## src/rtl/layer_sequencer.sv

```systemverilog
// Layer sequencer: walks every layer of a network and issues one neuron_start
// per neuron, with optional pausing between layers and abort at any point.
module layer_sequencer #(
  parameter int LAYER_COUNT      = 3,
  parameter int LAYER_ADDR_SIZE  = 2,
  parameter int NEURON_ADDR_SIZE = 4
) (
  input  logic                        clk,
  input  logic                        rst,
  input  logic                        start,
  input  logic                        step_mode,
  input  logic                        resume,
  input  logic                        abort,
  input  logic [NEURON_ADDR_SIZE-1:0] layer_size,
  input  logic                        neuron_done,
  output logic                        ready,
  output logic                        busy,
  output logic                        layerrst,
  output logic [LAYER_ADDR_SIZE-1:0]  layerindex,
  output logic [NEURON_ADDR_SIZE-1:0] neuronindex,
  output logic                        neuron_start,
  output logic                        paused,
  output logic                        done
);

  typedef enum logic [2:0] {
    IDLE, LOAD, ISSUE, WAIT, LEND, PAUSE, FIN
  } state_t;

  localparam logic [LAYER_ADDR_SIZE-1:0] LAST =
    LAYER_ADDR_SIZE'(LAYER_COUNT - 1);

  state_t state, state_nxt;
  logic [NEURON_ADDR_SIZE-1:0] size_q;
  logic step_q;
  logic last_neuron;
  logic last_layer;
  logic kill;

  // size_q is never zero in WAIT, so size_q-1 cannot underflow there
  assign last_neuron = neuronindex == size_q - 1'b1;
  assign last_layer  = layerindex == LAST;
  assign kill        = abort && state != IDLE;

  always_ff @(posedge clk or posedge rst) begin
    if (rst) begin
      state       <= IDLE;
      layerindex  <= '0;
      neuronindex <= '0;
      size_q      <= '0;
      step_q      <= 1'b0;
    end else begin
      state <= state_nxt;
      if (kill) begin
        layerindex  <= '0;
        neuronindex <= '0;
      end else begin
        unique case (state)
          IDLE: if (start) begin
            layerindex  <= '0;
            neuronindex <= '0;
            step_q      <= step_mode;
          end
          LOAD: begin
            size_q      <= layer_size;
            neuronindex <= '0;
          end
          WAIT: if (neuron_done && !last_neuron)
            neuronindex <= neuronindex + 1'b1;
          LEND: if (!last_layer && !step_q)
            layerindex <= layerindex + 1'b1;
          PAUSE: if (resume)
            layerindex <= layerindex + 1'b1;
          default: ;
        endcase
      end
    end
  end

  always_comb begin
    state_nxt = state;
    if (kill) begin
      state_nxt = IDLE;
    end else begin
      unique case (state)
        IDLE:  if (start) state_nxt = LOAD;
        LOAD:  state_nxt = (layer_size == '0) ? LEND : ISSUE;
        ISSUE: state_nxt = WAIT;
        WAIT:  if (neuron_done)
                 state_nxt = last_neuron ? LEND : ISSUE;
        LEND:  if (last_layer)  state_nxt = FIN;
               else if (step_q) state_nxt = PAUSE;
               else             state_nxt = LOAD;
        PAUSE: if (resume) state_nxt = LOAD;
        FIN:   state_nxt = IDLE;
        default: state_nxt = IDLE;
      endcase
    end
  end

  always_comb begin
    ready        = state == IDLE;
    busy         = state != IDLE;
    layerrst     = state == IDLE || state == LOAD;
    neuron_start = state == ISSUE;
    paused       = state == PAUSE;
    done         = state == FIN;
  end

endmodule

```

## config.mk

```make
export PLATFORM = ihp-sg13g2
export DESIGN_NAME = layer_sequencer
export DESIGN_NICKNAME = d
export VERILOG_FILES = /design/src/rtl/layer_sequencer.sv
export SDC_FILE = /design/constraint.sdc
export NUM_CORES = 1
export LEC_CHECK = 0
export BUFFER_PORTS_ARGS = -buffer_cell sg13g2_buf_4
export CORE_AREA = 18 18 81 84
export CTS_BUF_LIST = sg13g2_buf_16
export DETAILED_ROUTE_END_ITERATION = 6
export DIE_AREA = 0 0 99 102
export PLACE_DENSITY = 0.68
export REMOVE_ABC_BUFFERS = 1
export SYNTH_ARGS = -nofsm -noshare
export SYNTH_HDL_FRONTEND = slang
export SYNTH_SLANG_ARGS = --single-unit
```

## constraint.sdc

```tcl
create_clock -name clk -period 1.05 [get_ports clk]
set_input_delay 0.1575 -clock clk [delete_from_list [all_inputs] [get_ports clk]]
set_output_delay 0.1575 -clock clk [all_outputs]
set_load 0.1 [all_outputs]
```

# --- Word-level counts from Yosys, hierarchy flattened ---
# Cells that the tools add are included.
op_classes:
  add_sub_neg: 3
  eq_ne: 13
  mux: 18
  n_bitwise: 1
  n_reduce_logical: 17
ops:
  columns: ["cell", "n"]
  rows:
  - ["3-bit 2-to-1 mux", 8]
  - ["3-bit one-hot mux with 6 select lines", 1]
  - ["4-bit 2-to-1 mux", 3]
  - ["4-bit one-hot mux with 3 select lines", 1]
  - ["3-bit == test, second input constant", 3]
  - ["3-bit != test, second input constant", 3]
  - ["3-bit AND reduction", 3]
  - ["2-bit 2-to-1 mux", 4]
  - ["4-bit nonzero test", 2]
  - ["3-bit by 2-bit == test with 1-bit output, second input constant", 2]
  - ["3-bit by 2-bit != test with 1-bit output, second input constant", 2]
  - ["2-bit one-hot mux with 3 select lines", 1]
  - ["4-bit by 1-bit adder with 4-bit output, second input constant", 1]
  - ["4-bit == test", 1]
  - ["4-bit zero test", 1]
  - ["4-bit AND reduction", 1]
  - ["4-bit by 1-bit subtractor with 4-bit output, second input constant", 1]
  - ["3-bit by 1-bit == test with 1-bit output, second input constant", 1]
  - ["1-bit logical AND", 3]
  - ["1-bit zero test", 3]
  - ["3-bit zero test", 1]
  - ["3-bit nonzero test", 1]
  - ["2-bit by 1-bit adder with 2-bit output, second input constant", 1]
  - ["2-bit == test, second input constant", 1]
  - ["3 further kinds", 3]
totals:
  ff_bits: 14
  input_bits: 11
  output_inout_bits: 12
  word_cells: 57

# --- Depth between registers and ports, before layout ---
depth:
  ltp_word: 7
  ltp_mapped: 7
  depth_no_buf: 6

# --- Worst setup path before layout ---
# Ideal clock, no wire load.
synth_timing:
  kind: "flip-flop to output port"
  from: "register state[0]"
  to: "output busy"
  arrival_time_ps: 2153
  t_required_ps: 892
  slack_ps: -1260
  stages_incl_launch_ff: 4
  path_buffers: 1
  path_cell_list: "dfrbpq_1 buf_1 nor3_1 inv_1"
synth_via:
  elab_chain_cells: 1
synth_rtl:
  columns: ["item", "line", "text"]
  rows:
  - ["start, declared", "33", "state_t state, state_nxt;"]
  - ["start signal, assigned", "53", "state <= state_nxt;"]
  - ["3-bit nonzero test", "103", "busy = state != IDLE;"]
  - ["end, declared", "17", "output logic busy,"]
# No other way between the ends.

# --- Final worst setup path ---
layout_timing:
  from: "register neuronindex[3]"
  to: "register neuronindex[2]"
layout_via:
  elab_chain_cells: 5
layout_rtl:
  columns: ["item", "line", "text"]
  rows:
  - ["start, declared", "20", "output logic [NEURON_ADDR_SIZE-1:0] neuronindex,"]
  - ["start signal, assigned", "69", "neuronindex <= neuronindex + 1'b1;"]
  - ["4-bit == test", "41", "assign last_neuron = neuronindex == size_q - 1'b1;"]
  - ["1-bit zero test", "68", "WAIT: if (neuron_done && !last_neuron)"]
  - ["1-bit logical AND", "68", null]
  - ["3-bit != test (no source line)", null, null]
  - ["3-bit AND reduction (no source line)", null, null]
# No other way between the ends.
# A chain may end at the register's enable or synchronous reset.

==> results.tsv <==
stage	metric	value	unit
route	metal2Wirelength	2060	microns
sta	min_period	1.10	ns
power_and_ir_drop	power.total	2920	uW
min_path	hp-class	input pin to flip-flop	
clock_tree	clock-sinks	14	
grt	track_usage	4.93	%
clock_tree	htree_num_levels	1	
final_layout	mostFrequentLayoutCell	buf_1	
critical_path	cp-start-kind	flip-flop	
sta	slew_violations	0	
critical_path	critPathMaxFanout	3	
sta	fin_tns_setup	-0.146	ns
route	vias_per_cell	5.62	
sta	finalCritPeriodShare	105	%
critical_path	path_common_cell	o21ai_1	
route	routed_wl	3370	microns
sta	finalSetupViolCount	6	
placement	portBuffers	22	
critical_path	crit_path_cell_trace	xnor2_1 -> and2_1 -> a221oi_1 -> buf_2 -> o21ai_1 -> a21oi_1 -> o21ai_1	
synthesis	synth_cell_types	25	
critical_path	path_buf_inv	1	
synthesis	synthXorXnorAreaFrac	2.60	%
run	maxCapViolations	0	
critical_path	cp.required	1.04	ns
grt	antenna_found_initial	0	
synthesis	synthSimpleGateAreaFrac	28.6	%
final_layout	multiInputGateArea	980	sq um
placement	hpwl	2680	microns
synthesis	syn_area	1680	sq um
clock_tree	cts_buffer_depth	2	
clock_tree	ctsHoldBuffers	0	
sta	timing.final.ws_setup	-0.0539	ns
sta	rsz0062_at_grt	true	
route	drt_pass1_iterations	4	
placement	gp_congestion	0.455	
route	dr.first_iter.drc_count	61	
synthesis	synth_comb_area_leader	simple AND/OR/NAND/NOR gates	
floorplanning	nWellTaps	0	
floorplanning	dieWidth	99	microns
run_status	violations	negative setup slack	
clock_tree	cts_buffers	3	
route	drt.antenna.violating_nets	0	
critical_path	crit_family	compound AO/OA/AOI/OAI gates	
grt	grt_pass1_vias	944	
placement	dp.cells	161	
critical_path	crit_type	flip-flop to flip-flop	
synthesis	yosysSeqAreaShare	40.9	%
final_layout	num-nets-final	177	
sta	drv_fanout	0	
route	top_layer	Metal4	
clock_tree	clk_transition_reported_paths	0.02	ns
critical_path	end_kind	flip-flop	
power_and_ir_drop	peakVddDrop	0.0107	V
clock_tree	clock_latency	0.12	ns
route	metal3_length	1260	microns
floorplanning	initial_utilization	41.8	%
synthesis	ys_warn_count	1	
final_layout	layout-drive-gt1-share	27.4	%
sta	slew_headroom	88.8	%
synthesis	synth_compound_area_share	16.9	%
route	dr_total_vias	921	
grt	grt_max_degree	9	
sta	worst_pin_slew	0.281	ns
power_and_ir_drop	p_per_area	1200	nW/um^2
sta	hold_viol	0	
final_layout	seqCellArea	689	sq um
final_layout	antennaDiodeCount	0	
run_status	status	finished with violations	
final_layout	area_growth	44.7	%
final_layout	stdcell_count	164	
critical_path	cp_slowest_cell	dfrbpq_2	
floorplanning	die_area	10100	sq um
synthesis	syn_inst	113	
synthesis	yosys-mux-area-fraction	7.58	%
floorplanning	core_area	4010	sq um
sta	fin_worst_skew	0.000860	ns
route	metal4WireLength	45	microns
synthesis	ys_seq_elements	14	
final_layout	fillers	222	
final_layout	mostFrequentLayoutCells	buf_1 (23), buf_4 (20), o21ai_1 (12), dfrbpq_1 (12), nor2_1 (10)	
floorplanning	fp-row-count	17	
synthesis	synth_area_per_cell	14.8	sq um
route	drc_errors	0	
floorplanning	io_pins	23	
clock_tree	cts_tree	built	
placement	place_ws	-0.0463	ns
floorplanning	die_h	102	microns
grt	gr-total-overflow	0	
power_and_ir_drop	p_leak	0.118	uW
route	post_drt_wl_per_cell	20.5	microns
clock_tree	clock-root-buffer	buf_16	
critical_path	max_stage_delay	0.18	ns
grt	grt_pass1_wl	5640	microns
critical_path	worstPathArrival	1.10	ns
sta	max_freq	906	MHz
==> cells by family after synthesis <==
logic type	count (synthesis)
compound gates	28
flops	14
mux	7
simple gates	52
xor+xnor	3
buf+inv	9
==> sequential cells by signal, indices dropped and copies added, names as in the netlist <==
name         count
state            3
size_q           4
step_q           1
neuronindex      4
layerindex       2
==> Yosys cell counts, drive strengths merged <==
cell,instances,share of area (%)
dfrbpq,14,41
nor2,14,6.3
o21ai,12,6.5
a21oi,8,4.3
nor2b,8,4.5
mux2,7,7.6
inv,6,1.9
nand2,5,2.2
nand2b,5,2.7
a21o,4,3.0
and2,4,2.2
nor3,4,2.2
or3,4,3.0
buf,3,1.5
nor4,3,2.6
xnor2,3,2.6
a221oi,2,1.7
a22oi,2,1.3
nand3,2,1.1
or2,2,1.1
and3,1,0.76
==> metrics by stage <==
step / area [sq um] / hold slack, ns / utilization [%]
finish: 2430 / 0.230 / 60.5
global placement: 2180 / 0.315 / 54.3
global route: 2430 / 0.231 / 60.5
floorplan: 1650 / 0.256 / -
CTS: 2390 / 0.223 / 59.5
detailed placement: 2190 / 0.324 / 54.5
==> where the power goes <==
part | total, uW | internal (uW) | switching [uW]
sequential | 1010 | 935 | 78.0
combinational | 1350 | 572 | 778
clock | 558 | 416 | 142
total | 2920 | 1920 | 998
==> cell type report <==
type	instances	area share, %
Clock buffer	3	5.61
Inverter	6	1.35
Multi-Input combinational cell	90	40.4
Sequential cell	14	28.4
Timing Repair Buffer	51	24.2
==> routing by layer <==
layer	vias up	GRT usage, %
Metal2	400	13.4
Metal3	13	7.02
Metal4	0	0
Metal5	-	0
Metal1	508	-
==> worst paths after layout <==
path                                 from        endpoint  cells after the start  slack (ns)
setup / recovery           neuronindex[3]  neuronindex[2]                      7       -0.05
hold / removal                neuron_done        state[2]                      3        0.23
setup reg to reg           neuronindex[3]  neuronindex[2]                      7       -0.05
hold reg to reg             layerindex[1]   layerindex[1]                      2        0.33
max in group asynchronous             rst  neuronindex[3]                      4        0.34
min in group asynchronous             rst   layerindex[0]                      2        0.30
==> tightest hold or removal path, delay by kind of cell <==
| kind | cells | cell delay, ns |
|---|---|---|
| and+or+nand+nor | 1 | 0.05 |
| buffers and inverters | 1 | 0.06 |
| AOI/OAI and AO/OA | 1 | 0.04 |
==> timing repair <==
item,in CTS,in global routing
hold endpoints to repair,0,0
resized for setup,11,9
pin swaps,3,6
setup endpoints to repair,11,13
setup buffers,1,0
gates cloned,0,0
Power figures use the tool's default switching activity.
